--- src/rtl/axi_tb_pkg.sv ---
// Shared types for the testbench AXI slave model: slot record, scheduler FSM states, rdata pattern.
// The slot id field is sized for the widest ID any instance may use (ID_MAX_W); narrower IDs are zero-extended.
package axi_tb_pkg;

  localparam int ID_MAX_W = 16;

  localparam logic [1:0] OKAY = 2'b00;

  typedef enum logic {
    IDLE = 1'b0,
    SEND = 1'b1
  } rd_state_e;

  typedef struct packed {
    logic                valid;
    logic [ID_MAX_W-1:0] id;
    logic [3:0]          len;
    logic [3:0]          beat;
  } rd_slot_t;

  // The pattern lets a checker tell which burst and beat a data word came from.
  function automatic logic [ID_MAX_W+3:0] mk_rdata(input logic [ID_MAX_W-1:0] id,
                                                   input logic [3:0]          beat);
    return {id, beat};
  endfunction

endpackage

--- src/rtl/axi_rd_rsp_sched_rr_arbiter.sv ---
// Round-robin pick: the first set request at or after ptr, wrapping; combinational, no backpressure.
// N must be a power of two so the index arithmetic wraps on its own.
module rr_arbiter #(
  parameter int N     = 4,
  parameter int IDX_W = $clog2(N)
) (
  input  logic [N-1:0]     req,
  input  logic [IDX_W-1:0] ptr,
  output logic [N-1:0]     gnt,
  output logic [IDX_W-1:0] gnt_idx
);

  logic [IDX_W-1:0] cand;
  logic             found;

  always_comb begin
    gnt     = '0;
    gnt_idx = '0;
    cand    = '0;
    found   = 1'b0;
    for (int k = 0; k < N; k++) begin
      cand = ptr + IDX_W'(k);
      if (!found && req[cand]) begin
        found   = 1'b1;
        gnt_idx = cand;
      end
    end
    gnt[gnt_idx] = found;
  end

endmodule

--- src/rtl/axi_rd_rsp_sched.sv ---
// AR table + R-channel scheduler: AR->first rvalid 2 cycles, one bubble between bursts; R holds while !rready, arready drops when full.
// Define RD_INTERLEAVE_EN to re-arbitrate after every beat instead of holding R until rlast.
module axi_rd_rsp_sched
  import axi_tb_pkg::*;
#(
  parameter int AXI_ID_W   = 4,
  parameter int AXI_DATA_W = 32,
  parameter int OSTD_NUM   = 4
) (
  input  logic                        aclk,
  input  logic                        aresetn,
  input  logic                        srst,
  input  logic                        in_arvalid,
  output logic                        out_arready,
  input  logic [AXI_ID_W-1:0]         in_arid,
  input  logic [3:0]                  in_arlen,
  output logic                        out_rvalid,
  input  logic                        in_rready,
  output logic [AXI_ID_W-1:0]         out_rid,
  output logic [AXI_DATA_W-1:0]       out_rdata,
  output logic [1:0]                  out_rresp,
  output logic                        out_rlast,
  output logic [$clog2(OSTD_NUM):0]   out_ostd_cnt
);

  localparam int IDX_W = $clog2(OSTD_NUM);
  localparam int CNT_W = IDX_W + 1;

  rd_slot_t            slot_q  [OSTD_NUM];
  logic [OSTD_NUM-1:0] older_q [OSTD_NUM];
  rd_state_e           state_q, state_d;
  logic [IDX_W-1:0]    cur_q, rr_ptr_q, free_idx, arb_idx;
  logic [OSTD_NUM-1:0] elig, arb_gnt;
  logic                arready_q, ar_fire, r_fire, last_beat, grant_take;
  logic [CNT_W-1:0]    cnt, cnt_next;
  rd_slot_t            cur_slot;

  // A slot may send only when no older live slot carries the same ID.
  always_comb begin
    elig = '0;
    for (int i = 0; i < OSTD_NUM; i++) begin
      elig[i] = slot_q[i].valid;
      for (int j = 0; j < OSTD_NUM; j++) begin
        if (slot_q[j].valid && older_q[j][i] && (slot_q[j].id == slot_q[i].id)) begin
          elig[i] = 1'b0;
        end
      end
    end
  end

  always_comb begin
    free_idx = '0;
    cnt      = '0;
    for (int i = OSTD_NUM - 1; i >= 0; i--) begin
      if (!slot_q[i].valid) begin
        free_idx = IDX_W'(i);
      end
      cnt = cnt + CNT_W'(slot_q[i].valid);
    end
  end

  assign cur_slot     = slot_q[cur_q];
  assign ar_fire      = in_arvalid & arready_q;
  assign r_fire       = (state_q == SEND) & in_rready;
  assign last_beat    = (cur_slot.beat == cur_slot.len);
  assign cnt_next     = cnt + CNT_W'(ar_fire) - CNT_W'(r_fire & last_beat);
  assign out_arready  = arready_q;
  assign out_ostd_cnt = cnt;
  assign out_rresp    = OKAY;

  rr_arbiter #(
    .N (OSTD_NUM)
  ) u_rr_arbiter (
    .req     (elig),
    .ptr     (rr_ptr_q),
    .gnt     (arb_gnt),
    .gnt_idx (arb_idx)
  );

  always_comb begin
    state_d    = state_q;
    grant_take = 1'b0;
    out_rvalid = 1'b0;
    out_rid    = '0;
    out_rdata  = '0;
    out_rlast  = 1'b0;
    case (state_q)
      IDLE: begin
        if (|arb_gnt) begin
          grant_take = 1'b1;
          state_d    = SEND;
        end
      end
      SEND: begin
        out_rvalid = 1'b1;
        out_rid    = cur_slot.id[AXI_ID_W-1:0];
        out_rdata  = AXI_DATA_W'(mk_rdata(cur_slot.id, cur_slot.beat));
        out_rlast  = last_beat;
`ifdef RD_INTERLEAVE_EN
        if (in_rready) begin
          state_d = IDLE;
        end
`else
        if (in_rready && last_beat) begin
          state_d = IDLE;
        end
`endif
      end
      default: state_d = IDLE;
    endcase
  end

  always_ff @(posedge aclk or negedge aresetn) begin
    if (!aresetn) begin
      state_q <= IDLE;
    end else if (srst) begin
      state_q <= IDLE;
    end else begin
      state_q <= state_d;
    end
  end

  always_ff @(posedge aclk or negedge aresetn) begin
    if (!aresetn) begin
      for (int i = 0; i < OSTD_NUM; i++) begin
        slot_q[i]  <= '0;
        older_q[i] <= '0;
      end
      cur_q     <= '0;
      rr_ptr_q  <= '0;
      arready_q <= 1'b0;
    end else if (srst) begin
      for (int i = 0; i < OSTD_NUM; i++) begin
        slot_q[i]  <= '0;
        older_q[i] <= '0;
      end
      cur_q     <= '0;
      rr_ptr_q  <= '0;
      arready_q <= 1'b0;
    end else begin
      if (ar_fire) begin
        slot_q[free_idx]  <= '{valid: 1'b1, id: ID_MAX_W'(in_arid), len: in_arlen, beat: 4'd0};
        older_q[free_idx] <= '0;
        for (int k = 0; k < OSTD_NUM; k++) begin
          older_q[k][free_idx] <= slot_q[k].valid;
        end
      end
      // Freeing comes after the alloc writes so a slot retiring this cycle never ends up older than the new one.
      if (r_fire) begin
        if (last_beat) begin
          slot_q[cur_q]  <= '0;
          older_q[cur_q] <= '0;
          for (int k = 0; k < OSTD_NUM; k++) begin
            older_q[k][cur_q] <= 1'b0;
          end
        end else begin
          slot_q[cur_q].beat <= cur_slot.beat + 4'd1;
        end
      end
      if (grant_take) begin
        cur_q    <= arb_idx;
        rr_ptr_q <= arb_idx + IDX_W'(1);
      end
      arready_q <= (cnt_next < CNT_W'(OSTD_NUM));
    end
  end

endmodule

--- config.mk ---
export PLATFORM = ihp-sg13g2
export DESIGN_NAME = axi_rd_rsp_sched
export DESIGN_NICKNAME = d
export VERILOG_FILES = /design/src/rtl/axi_tb_pkg.sv /design/src/rtl/axi_rd_rsp_sched_rr_arbiter.sv /design/src/rtl/axi_rd_rsp_sched.sv
export SDC_FILE = /design/constraint.sdc
export NUM_CORES = 1
export LEC_CHECK = 0
export BUFFER_PORTS_ARGS = -buffer_cell sg13g2_buf_4
export CORE_MARGIN = 20
export CORE_UTILIZATION = 35
export DETAILED_ROUTE_END_ITERATION = 7
export HOLD_SLACK_MARGIN = 0.15
export PLACE_DENSITY = 0.61
export SETUP_SLACK_MARGIN = 0.3
export SLEW_MARGIN = 20
export SYNTH_ARGS = -nofsm -noshare
export SYNTH_HDL_FRONTEND = slang
export SYNTH_SLANG_ARGS = --single-unit
--- constraint.sdc ---
create_clock -name aclk -period 2.2 [get_ports aclk]
set_input_delay 0.44 -clock aclk [delete_from_list [all_inputs] [get_ports aclk]]
set_output_delay 0.44 -clock aclk [all_outputs]
set_load 0.01 [all_outputs]
# --- Word-level counts from Yosys, hierarchy flattened ---
# Index checks and enable logic that the tools add are counted.
totals:
  ff_bits: 122
  inputBits: 13
  output_inout_bits: 44
classes:
  addsub: 10
  order_cmp: 15
  eq_ne: 13
  muxes: 85
  bitwise: 18
  n_reduce_logical: 42
ops:
  columns: ["cell", "n"]
  rows:
  - ["$mux 100", 5]
  - ["$bwmux 100", 2]
  - ["$eq 16x16->1", 12]
  - ["$demux 25 s2", 3]
  - ["$and 100x100->100", 1]
  - ["$not 100->100", 1]
  - ["$mux 16", 5]
  - ["$bmux 25 s2", 1]
  - ["$mux 25", 2]
  - ["$mux 24", 2]
  - ["$logic_and 1x1->1", 37]
  - ["$mux 1", 34]
  - ["$and 16x16->16", 2]
  - ["$not 16->16", 2]
  - ["$mux 2", 12]
  - ["$lt 2x3->1 const B", 7]
  - ["$and 4x4->4", 5]
  - ["$mux 20", 1]
  - ["$bwmux 4", 4]
  - ["$demux 4 s2", 2]
  - ["$mux 4", 4]
  - ["$bmux 1 s2", 4]
  - ["$add 3x1->3", 2]
  - ["$demux 1 s2", 3]
  - ["other kinds (19)", 30]

# --- Longest topological paths before layout ---
# Gate-level depths: netlist of run 1.
depth:
  word_depth: 28
  ltp_mapped: 13
  depth_no_buf: 8

# --- Hierarchy ---
# A second synthesis of run 1 with hierarchy kept.
hier_totals:
  cells_unflattened: 772
  hier_area_um2: 13208.6
modules_own_cells:
  columns: ["module", "instances", "cells_each", "area_each_um2"]
  rows:
  - ["axi_rd_rsp_sched", 1, 740, 12883.9]
  - ["rr_arbiter", 1, 32, 324.7]

# --- Least setup slack after synthesis of run 1 ---
# No wires, ideal clock.
synth_timing:
  path_kind: "register -> register"
  from: "register cur_q[1]"
  to: "register slot_q[17] (netlist bit)"
  arrival_time_ns: 1.670
  required_ns: 2.083
  slack_ns: 0.413
  path_stages_with_launch: 14
  n_path_buf: 5
  period_less_slack_ns: 1.787
  cell_sequence: "dfrbpq_1 > buf_8 > buf_8 > mux4_1 > xor2_1 > nor4_2 > and3_2 > buf_8 > and2_2 > a21o_2 > buf_8 > nor2_2 > buf_8 > and2_1"
synth_via:
  elab_chain_cells: 10
synth_lines:
  columns: ["item", "line_no", "text"]
  rows:
  - ["start: declaration", "axi_rd_rsp_sched.sv:32", "logic [IDX_W-1:0] cur_q, rr_ptr_q, free_idx, arb_idx;"]
  - ["start signal: assignment", "axi_rd_rsp_sched.sv:161", "cur_q <= arb_idx;"]
  - ["$not 2->3 (not written as such) *", "axi_rd_rsp_sched.sv:62, axi_rd_rsp_sched.sv:151, axi_rd_rsp_sched.sv:157", null]
  - ["$ge 3x3->1 (not written as such) / $lt 3x1->1 (equally long branches)", "axi_rd_rsp_sched.sv:151", "slot_q[cur_q] <= '0;"]
  - ["$logic_and 1x1->1 (not written as such)", "axi_rd_rsp_sched.sv:151", null]
  - ["$mux 25 (not written as such)", "axi_rd_rsp_sched.sv:151", null]
  - ["$demux 25 s2", "axi_rd_rsp_sched.sv:151", null]
  - ["$not 100->100 (no source line)", null, null]
  - ["$and 100x100->100 (no source line)", null, null]
  - ["$mux 100 *", "axi_rd_rsp_sched.sv:150", "if (last_beat) begin"]
  - ["$mux 100 *", "axi_rd_rsp_sched.sv:149", "if (r_fire) begin"]
  - ["$mux 100 *", "axi_rd_rsp_sched.sv:132", "end else if (srst) begin"]
  - ["end signal: indexed assignment", "axi_rd_rsp_sched.sv:142", "slot_q[free_idx] <= '{valid: 1'b1, id: ID_MAX_W'(in_arid), len: in_arlen, beat: 4'd0};"]
  - ["end: declaration", "axi_rd_rsp_sched.sv:29", "rd_slot_t slot_q [OSTD_NUM];"]
# Mark *: on every way between the ends. The rest lies on a longest branch, timed or not. The select of a mux whose other input is x is not followed.
# A chain may end at the register's enable or synchronous reset.

# --- Worst setup path in the final report of run 1 ---
layout_timing:
  from: "register cur_q[1]"
  to: "output out_rlast"
layout_via:
  elab_chain_cells: 6
layout_lines:
  columns: ["item", "line_no", "text"]
  rows:
  - ["$not 2->3 (not written as such)", "axi_rd_rsp_sched.sv:62", "assign cur_slot = slot_q[cur_q];"]
  - ["$bmux 25 s2", "axi_rd_rsp_sched.sv:62", null]
  - ["$mux 24 (not written as such) (2 in a row)", "axi_rd_rsp_sched.sv:62", null]
  - ["$eq 4x4->1", "axi_rd_rsp_sched.sv:65", "assign last_beat = (cur_slot.beat == cur_slot.len);"]
  - ["$mux 1", "axi_rd_rsp_sched.sv:87", "case (state_q)"]
  - ["end: declaration", "axi_rd_rsp_sched.sv:22", "output logic out_rlast,"]
# Every way passes these cells. The select of a mux whose other input is x is not followed.

==> results of run 1 <==
==> Yosys cell counts (4+ instances only) <==
master,number,area (um2)
a21o_1,7,88.9
a21oi_1,55,499
a221oi_1,5,72.6
a22oi_1,26,282
and2_1,88,798
buf_1,78,566
buf_8,8,189
dfrbpq_1,122,5980
inv_1,11,59.9
mux4_1,24,914
nand2_1,87,631
nand2b_1,4,36.3
nand3_1,5,45.4
nand4_1,24,261
nor2_1,45,327
nor2b_1,9,81.6
nor3_1,14,127
nor4_1,9,98.0
o21ai_1,9,81.6
xnor2_1,99,1440
xor2_1,8,116
==> layout make-up <==
type | instances | share of cell area [%]
clock buffer | 49 | 9.74
clock inverter | 6 | 0.211
inverter | 11 | 0.388
multi-input combinational | 532 | 39.8
sequential | 122 | 38.7
tie | 14 | 0.658
timing repair buffer | 140 | 10.5
==> registers in the layout, summed over array words and instances, names as in the netlist <==
signal and cells:
out_arready 1, cur_q 2, slot_q 100, older_q 16
rr_ptr_q 2, state_q 1
==> timing repair <==
item,4_1_cts,5_1_grt
setup buffers,12,15
endpoints found under the setup margin,62,85
gates resized for setup,26,29
gates cloned,0,0
pin swaps,2,12
hold buffers,0,0
==> worst min-delay path by stage <==
stage	from	end	slack, ps	depth (start not counted)
global placement	older_q[9]$_DFF_PN0_	older_q[9]$_DFF_PN0_	270	1
floorplan	older_q[3]$_DFF_PN0_	older_q[3]$_DFF_PN0_	250	1
detailed placement	older_q[9]$_DFF_PN0_	older_q[9]$_DFF_PN0_	270	1
CTS	srst	slot_q[26]$_DFF_PN0_	210	2
global route	srst	slot_q[51]$_DFF_PN0_	190	2
finish	srst	slot_q[51]$_DFF_PN0_	220	2
==> where the power goes <==
part / internal, mW / switching (mW)
clock network: 2.16 / 0.860
registers: 3.04 / 0.0212
logic: 0.184 / 0.216
total: 5.38 / 1.10
==> per-layer routing <==
layer	GRT usage (%)	vias to the layer above	part of all wire (%)
Metal4	0.282	2	4.1
Metal1	-	2881	-
Metal5	0	-	0.018
Metal3	11.2	181	46
Metal2	16.7	2715	50
==> kinds of logic after synthesis <==
family | Yosys count | synth area share (%)
AOI/OAI and AO/OA | 105 | 8.24
and+or+nand+nor | 295 | 19.5
muxes | 25 | 7.20
buffers and inverters | 103 | 6.84
other | 1 | 0.0560
xor gates and xnor gates | 107 | 12.0
DFF | 122 | 46.2
==> run_results.csv, run 1 <==
group,metric,value,unit
grt,grt_pass1_vias,5949,
place,dpl_worst_slack,211,ps
timing,finalCriticalPeriod,1980,ps
place,portBuffers,42,
finish,fin_util,42.6,%
worst_setup_path,worst_setup_path_start_kind,"flop",
grt,grt_overflow_total,0,
routing,drc,0,
floorplanning,ios,57,
synth,synth_cells,758,
worst_setup_path,critPathCaptureType,"primary output",
cts,path_clk_slew,20,ps
cts,cts.sink_count,122,
floorplanning,die_area,54000,um2
worst_setup_path,slowest_delay,270,ps
worst_setup_path,r2r_end,"slot_q[22]$_DFF_PN0_",
status,violations,"max-fanout violations",
worst_setup_path,crit_start,"cur_q[1]$_DFFE_PN0P_",
synth,ys.warnings.count,1,
finish,final_common_cell,"dfrbpq_1",
timing,slew_violations,0,
finish,antenna_cells,0,
timing,finalHoldWorstSlack,223,ps
routing,wl_per_cell,32.1,um
finish,fin_nets,883,
finish,drive_above_1_share,16.2,%
synth,synth_ff_type,"dfrbpq_1",
floorplanning,start_util,35.7,%
routing,postRouteWirelength,28000,um
cts,tritoncts,"built",
pwr,ir_drop,26300,uV
place,gp_congestion,0.494,
synth,yosysUniqueCellTypes,32,
worst_setup_path,crit_path_frequent_cell,"buf_8",
worst_setup_path,r2r_slack,260,ps
worst_setup_path,path_cells,"buf_8, mux4_1, xor2_1, nor4_2, buf_2, and2_1, buf_8",
worst_setup_path,cp.depth,7,
routing,detail-route-antenna-nets,0,
min_path,hold_path.class,"in -> reg",
pwr,total_power,6.48,mW
flow_run,cap_violations,0,
worst_setup_path,worst-path-buf-inv,3,
floorplanning,fp.coreArea,36300,um2
worst_setup_path,critical_path_arrival,1540,ps
worst_setup_path,crit_type,"reg -> out",
finish,multi_input_area,6150,um2
grt,grt_start_max_net_pins,17,
timing,finalCritPeriodShare,90.1,%
worst_setup_path,critPathMaxFanout,5,
timing,relSlewSlack,80.8,%
finish,design_area,15400,um2
synth,syn_area_per_cell,17.1,um2
cts,clock_latency,370,ps
worst_setup_path,cpLargestDelayFamily,"buffers and inverters",
timing,fin_skew,12.2,ps
timing,max_freq,505,MHz
grt,grt_usage,6.91,%
routing,dr.pass1.iters,4,
synth,netlist_area,13000,um2
finish,layout_common_cells,"119 x dfrbpq_1, 99 x xnor2_1, 87 x nand2_1, 86 x and2_1, 69 x buf_1",
floorplanning,fp.dieH,232,um
grt,antenna_found_initial,0,
timing,drv_fanout,1,
worst_setup_path,ff2ff_path_depth,13,
finish,area_growth,19.3,%
status,status,"finished, violations left",
place,place_hpwl,20700,um
place,place_area,13400,um2
cts,htreeDepth,5,
routing,wl_metal3,12800,um
timing,finalSetupTns,0,ps
floorplanning,nWellTaps,0,
synth,yosysSeqAreaShare,46.2,%
cts,clk_path_buf_depth,3,
cts,numCtsBuffers,49,
finish,seq_area,5980,um2
floorplanning,rows,50,
routing,vias,5779,
finish,n_fill_cell,2171,
floorplanning,chipWidth,232,um
worst_setup_path,crit_required,1760,ps
finish,final_cells,874,
routing,viasPerCell,6.61,
synth,yosys_register_bits,122,
routing,drt_iter0_drc,265,
worst_setup_path,cp-endpoint,"out_rlast",
timing,setup_ws,218,ps
routing,wl_metal4,1150,um
place,placed_cells,792,
cts,root_buffer,"buf_8",
timing,worst_pin_slew,482,ps
timing,final-setup-viol-count,0,
timing,rsz0062_at_grt,"yes",
grt,grt_first_pass_wirelength,42700,um
pwr,p_leak,1410,nW
pwr,p_per_area,420,nW/um2
worst_setup_path,crit_path_top_delay_cell,"mux4_1",
routing,routedLengthmetal2,14100,um
timing,hold_viol_final,0,
worst_setup_path,r2r-start,"cur_q[1]$_DFFE_PN0P_",
No activity file was read; power rests on OpenSTA's default activity.
==> inputs of run 2 (changes only) <==
RECOVER_POWER = 25   (was default)
==> run 2 against run 1 <==
- the run still ends with max-fanout violations unresolved
- sequential cell count unchanged
- clock-buffer cell count stayed put
- critical path depth unchanged
- cell area is essentially flat
- hold slack stayed put
- wire length hardly changed
- combinational power about the same
- final cell count unchanged
- die area is the same
- first-iteration DRC count is the same
- critical path type unchanged
- largest cell class unchanged
- largest power group unchanged
==> run_results.csv, run 2 (synthesized netlist as in run 1, its figures left out) <==
group,metric,value,unit
finish,largest_register_ffs,100,
timing,relSlewSlack,80.8,%
worst_setup_path,ff2ff_path_depth,13,
pwr,p_int,5.38,mW
worst_setup_path,critPathMaxFanout,5,
finish,drive_above_1_share,16.1,%
timing,finalCriticalPeriod,1980,ps
cts,numCtsBuffers,49,
routing,dr.pass1.iters,4,
worst_setup_path,r2r_end,"slot_q[22]$_DFF_PN0_",
worst_setup_path,r2r_slack,260,ps
cts,path_clk_slew,20,ps
finish,area_growth,19.2,%
timing,hold_viol_final,0,
timing,worst_pin_slew,482,ps
finish,multi_input_area,6150,um2
place,gp_congestion,0.494,
place,place_hpwl,20700,um
pwr,p_clk_share,46.6,%
routing,wl_metal4,1150,um
routing,routedLengthmetal2,14100,um
finish,final_cells,874,
timing,drv_fanout,1,
grt,grt_start_max_net_pins,17,
finish,design_area,15400,um2
floorplanning,chipWidth,232,um
pwr,swShare,16.9,%
worst_setup_path,crit_required,1760,ps
pwr,p_seq_share,47.2,%
timing,finalCritPeriodShare,90.1,%
floorplanning,rows,50,
grt,antenna_found_initial,0,
worst_setup_path,worst_setup_path_start_kind,"flop",
min_path,hold_path.class,"in -> reg",
cts,clk_path_buf_depth,3,
floorplanning,die_area,54000,um2
routing,detail-route-antenna-nets,0,
finish,seq_area,5980,um2
worst_setup_path,crit_type,"reg -> out",
min_path,min_path_cells,2,
place,place_area,13400,um2
timing,rsz0062_at_grt,"yes",
cts,cts.sink_count,122,
floorplanning,ios,57,
worst_setup_path,critical_path_arrival,1540,ps
cts,root_buffer,"buf_8",
worst_setup_path,critPathCaptureType,"primary output",
worst_setup_path,r2r-start,"cur_q[1]$_DFFE_PN0P_",
routing,wl_per_cell,32.1,um
timing,finalHoldWorstSlack,223,ps
finish,reg_top3,"slot_q: 100 flops, older_q: 16 flops",
place,portBuffers,42,
finish,final_common_cell,"dfrbpq_1",
routing,drc,0,
timing,slew_violations,0,
grt,grt_overflow_total,0,
grt,grt_usage,6.91,%
pwr,p_per_area,420,nW/um2
floorplanning,nWellTaps,0,
flow_run,cap_violations,0,
finish,antenna_cells,0,
status,status,"finished, violations left",
place,placed_cells,792,
cts,clock_latency,370,ps
timing,final-setup-viol-count,0,
floorplanning,fp.coreArea,36300,um2
timing,finalSetupTns,0,ps
status,violations,"max-fanout violations",
floorplanning,fp.dieH,232,um
finish,layout_common_cells,"119 x dfrbpq_1, 99 x xnor2_1, 87 x nand2_1, 86 x and2_1, 70 x buf_1",
pwr,ir_drop,26300,uV
grt,grt_pass1_vias,5949,
timing,fin_skew,12.2,ps
finish,fin_nets,883,
routing,viasPerCell,6.61,
worst_setup_path,crit_start,"cur_q[1]$_DFFE_PN0P_",
timing,max_freq,505,MHz
worst_setup_path,cp-endpoint,"out_rlast",
grt,grt_first_pass_wirelength,42700,um
routing,postRouteWirelength,28000,um
routing,wl_metal3,12800,um
cts,tritoncts,"built",
pwr,p_leak,1410,nW
pwr,combinationalPowerShare,6.2,%
finish,n_fill_cell,2172,
finish,regMostFlops,"slot_q",
routing,vias,5779,
routing,drt_iter0_drc,265,
cts,htreeDepth,5,
pwr,p_switching,1.10,mW
floorplanning,start_util,35.7,%
run 2: changes by cell type in the layout (fill, tap and decap cells not counted):
cell   change
buf_1      +1
buf_4      -1
run 2: stage by stage:
stage | util (%) | total power [mW] | setup WS, ps
detailed placement | 36.8 | 3.43 | 211
floorplan | - | 3.30 | 413
global route | 42.6 | 6.65 | 153
CTS | 41.7 | 6.46 | 220
global placement | 36.8 | 3.42 | 271
finish | 42.6 | 6.48 | 218
run 2: area by class of cell:
cell class	count	area share (%)
Multi-Input combinational cell	532	39.9
Sequential cell	122	38.7
Timing Repair Buffer	140	10.4
Clock buffer	49	9.74
Tie cell	14	0.658
Inverter	11	0.388
Clock inverter	6	0.211
run 2: worst min path at each step:
stage                         startpoint                    to  slack, ps
floorplan           older_q[3]$_DFF_PN0_  older_q[3]$_DFF_PN0_        250
finish                              srst  slot_q[51]$_DFF_PN0_        220
global placement    older_q[9]$_DFF_PN0_  older_q[9]$_DFF_PN0_        270
global route                        srst  slot_q[51]$_DFF_PN0_        190
detailed placement  older_q[9]$_DFF_PN0_  older_q[9]$_DFF_PN0_        270
CTS                                 srst  slot_q[26]$_DFF_PN0_        210
run 2: layer usage:
metal / vias up / GRT usage (%) / part of all wire (%)
Metal3: 181 / 11.2 / 46
Metal4: 2 / 0.282 / 4.1
Metal1: 2881 / - / -
Metal5: - / 0 / 0.018
Metal2: 2715 / 16.7 / 50
run 2: worst max-delay path: stages (launching register included):
cell      delay, ps
dfrbpq_2        210
buf_8           100
mux4_1          270
xor2_1          120
nor4_2          150
buf_2           120
and2_1          110
buf_8            80
run 2: repair_timing:
item | 4_1_cts | 5_1_grt
hold endpoints to repair | 0 | 0
cloned | 0 | 0
setup buffers | 12 | 15
setup endpoints to repair | 62 | 85
gates resized for setup | 26 | 29
hold buffers | 0 | 0
pin swaps | 2 | 12
run 2: power by group through the flow:
stage | registers [mW] | logic [mW] | clock network [mW]
detailed placement | 3.08 | 0.342 | 0
global placement | 3.08 | 0.340 | 0
global route | 3.06 | 0.432 | 3.15
CTS | 3.06 | 0.366 | 3.04
finish | 3.06 | 0.400 | 3.02
floorplan | 3.07 | 0.230 | 0
==> inputs of run 3 (changes only) <==
ABC_AREA = 1   (was default)
PLACE_DENSITY = 0.6   (was 0.61)
==> run 3 against run 2 <==
- the flow still finishes with violations (max-fanout violations)
- power grew 18%
- combinational power grew to 3.5 times the previous value
- synthesized area grew 15%
- first-iteration DRC count grew 43%
- maximum frequency shrank 1.7%
- clock-buffer cell count is the same
- clock power is essentially flat
- critical path depth grew 5
- critical path type unchanged
- largest power group unchanged
==> run_results.csv, run 3 <==
group,metric,value,unit
floorplanning,fp.coreArea,41200,um2
routing,vias,6660,
cts,htreeDepth,5,
timing,rsz0062_at_grt,"yes",
finish,largest_register_ffs,100,
timing,worst_pin_slew,338,ps
place,place_hpwl,23700,um
timing,finalCriticalPeriod,2020,ps
cts,clock_latency,370,ps
worst_setup_path,worst_setup_path_start_kind,"flop",
timing,fin_skew,7.09,ps
min_path,hold_path.class,"in -> reg",
routing,detail-route-antenna-nets,0,
finish,regMostFlops,"slot_q",
worst_setup_path,crit_type,"reg -> out",
worst_setup_path,crit_start,"cur_q[0]$_DFFE_PN0P_",
timing,finalSetupTns,0,ps
routing,wl_per_cell,28.6,um
grt,antenna_found_initial,0,
timing,finalCritPeriodShare,91.6,%
routing,drc,0,
synth,syn_area_per_cell,14.9,um2
grt,grt_start_max_net_pins,17,
worst_setup_path,crit_required,1760,ps
routing,drt_iter0_drc,379,
place,portBuffers,42,
cts,hold_buffers,0,
floorplanning,chipWidth,246,um
cts,tritoncts,"built",
synth,yosysSeqAreaShare,40.3,%
finish,final_common_cell,"nand2_1",
pwr,p_per_area,458,nW/um2
status,status,"finished, violations left",
worst_setup_path,cp-endpoint,"out_rlast",
timing,max_freq,496,MHz
finish,area_growth,12.7,%
floorplanning,ios,57,
synth,synth_most_common_cell,"nand2_1",
finish,multi_input_area,6540,um2
routing,viasPerCell,6.02,
floorplanning,die_area,60500,um2
finish,fin_nets,1115,
floorplanning,rows,53,
timing,relSlewSlack,86.5,%
pwr,ir_drop,17400,uV
floorplanning,nWellTaps,0,
status,violations,"max-fanout violations",
finish,seq_area,6060,um2
synth,yosysUniqueCellTypes,30,
synth,synth_top_area_cell,"dfrbpq_1",
worst_setup_path,critical_path_arrival,1580,ps
cts,root_buffer,"buf_8",
finish,layout_common_cells,"193 x nand2_1, 103 x xnor2_1, 92 x inv_1, 86 x buf_1, 78 x dfrbpq_1",
worst_setup_path,ff2ff_path_depth,17,
routing,postRouteWirelength,31700,um
worst_setup_path,critPathCaptureType,"primary output",
flow_run,cap_violations,0,
place,gp_congestion,0.492,
timing,final-setup-viol-count,0,
pwr,p_leak,1630,nW
cts,path_clk_slew,30,ps
timing,slew_violations,0,
finish,antenna_cells,0,
floorplanning,fp.dieH,246,um
worst_setup_path,r2r_end,"slot_q[12]$_DFF_PN0_",
finish,n_fill_cell,2578,
grt,grt_usage,6.95,%
timing,hold_viol_final,0,
worst_setup_path,r2r_slack,310,ps
grt,grt_overflow_total,0,
synth,netlist_area,14800,um2
synth,synth.top_cell.area_share,40.3,%
cts,cts.sink_count,122,
grt,grt_first_pass_wirelength,48000,um
grt,grt_pass1_vias,6751,
worst_setup_path,r2r-start,"cur_q[0]$_DFFE_PN0P_",
worst_setup_path,critPathMaxFanout,5,
synth,synth_cells,994,
synth,yosys-top-cells-count,"203 x nand2_1, 122 x dfrbpq_1, 103 x xnor2_1",
synth,synth.area.top_cells,"dfrbpq_1 40%, xnor2_1 10%, nand2_1 9.9%",
synth,ys.warnings.count,1,
cts,clk_path_buf_depth,3,
finish,fin_util,40.7,%
synth,yosys_register_bits,122,
finish,reg_top3,"slot_q: 100 flops, older_q: 16 flops",
timing,drv_fanout,1,
finish,drive_above_1_share,24.3,%
floorplanning,start_util,36.1,%
routing,dr.pass1.iters,5,
cts,numCtsBuffers,49,
synth,synth_ff_type,"dfrbpq_1",
run 3: area by class of cell:
class / count / share of cell area (%)
Multi-Input combinational cell: 652 / 39.1
Inverter: 95 / 3.30
Clock inverter: 6 / 0.195
Timing Repair Buffer: 168 / 11.7
Sequential cell: 122 / 36.2
Clock buffer: 49 / 8.99
Tie cell: 14 / 0.607
run 3: cells by family after synthesis:
family	after synthesis	share of synthesized area, %
AOI/OAI and AO/OA	151	10.5
other	1	0.0489
buffers and inverters	219	16.8
xor gates and xnor gates	106	10.4
and+or+nand+nor	395	22.0
DFF	122	40.3
run 3: critical path, cell delays in order, from the launching register on:
cell and delay [ps]:
dfrbpq_2 210, buf_1 90, nand2_2 60, inv_4 40, a22oi_1 70, inv_1 50, a221oi_1 160, xor2_1 170
nand2_2 60, nor2_2 90, inv_4 40, nor2_2 70, buf_8 90
run 3: layer usage:
| metal | global-route usage, % | wire [um] | vias up |
|---|---|---|---|
| Metal1 | - | - | 3431 |
| Metal2 | 17.2 | 16300 | 3045 |
| Metal3 | 11.2 | 14000 | 184 |
| Metal4 | 0 | 1290 | 0 |
| Metal5 | 0 | 0 | - |
run 3: report_power, final:
part	switching, mW	total (mW)	internal [mW]
combinational	0.825	1.41	0.583
sequential	0.0702	3.21	3.14
clock	0.878	3.04	2.16
run 3: worst min path at each step:
stage,start,endpoint,cells after the start
after floorplan,older_q[6]$_DFF_PN0_,older_q[6]$_DFF_PN0_,2
after global placement,older_q[6]$_DFF_PN0_,older_q[6]$_DFF_PN0_,2
after detailed placement,older_q[6]$_DFF_PN0_,older_q[6]$_DFF_PN0_,2
after CTS,srst,slot_q[75]$_DFF_PN0_,2
after global routing,srst,slot_q[75]$_DFF_PN0_,2
final,srst,slot_q[75]$_DFF_PN0_,2
run 3: timing repair:
item	CTS	global route
pin swaps	5	15
resized for setup	35	116
gates cloned	0	0
setup buffers	13	27
hold endpoints to repair	0	0
endpoints found under the setup margin	79	81
run 3: per-stage QoR:
step / setup slack [ps] / area [um2] / power (mW) / instances / hold WS, ps
2_1_floorplan: 640 / 14900 / 3.93 / 1007 / 255
3_3_place_gp: 246 / 14300 / 4.24 / 1011 / 265
3_5_place_dp: 159 / 14300 / 4.24 / 1011 / 270
4_1_cts: 208 / 16000 / 7.40 / 1079 / 217
5_1_grt: 87.6 / 16700 / 7.94 / 1106 / 213
6_report: 184 / 16700 / 7.66 / 1106 / 246
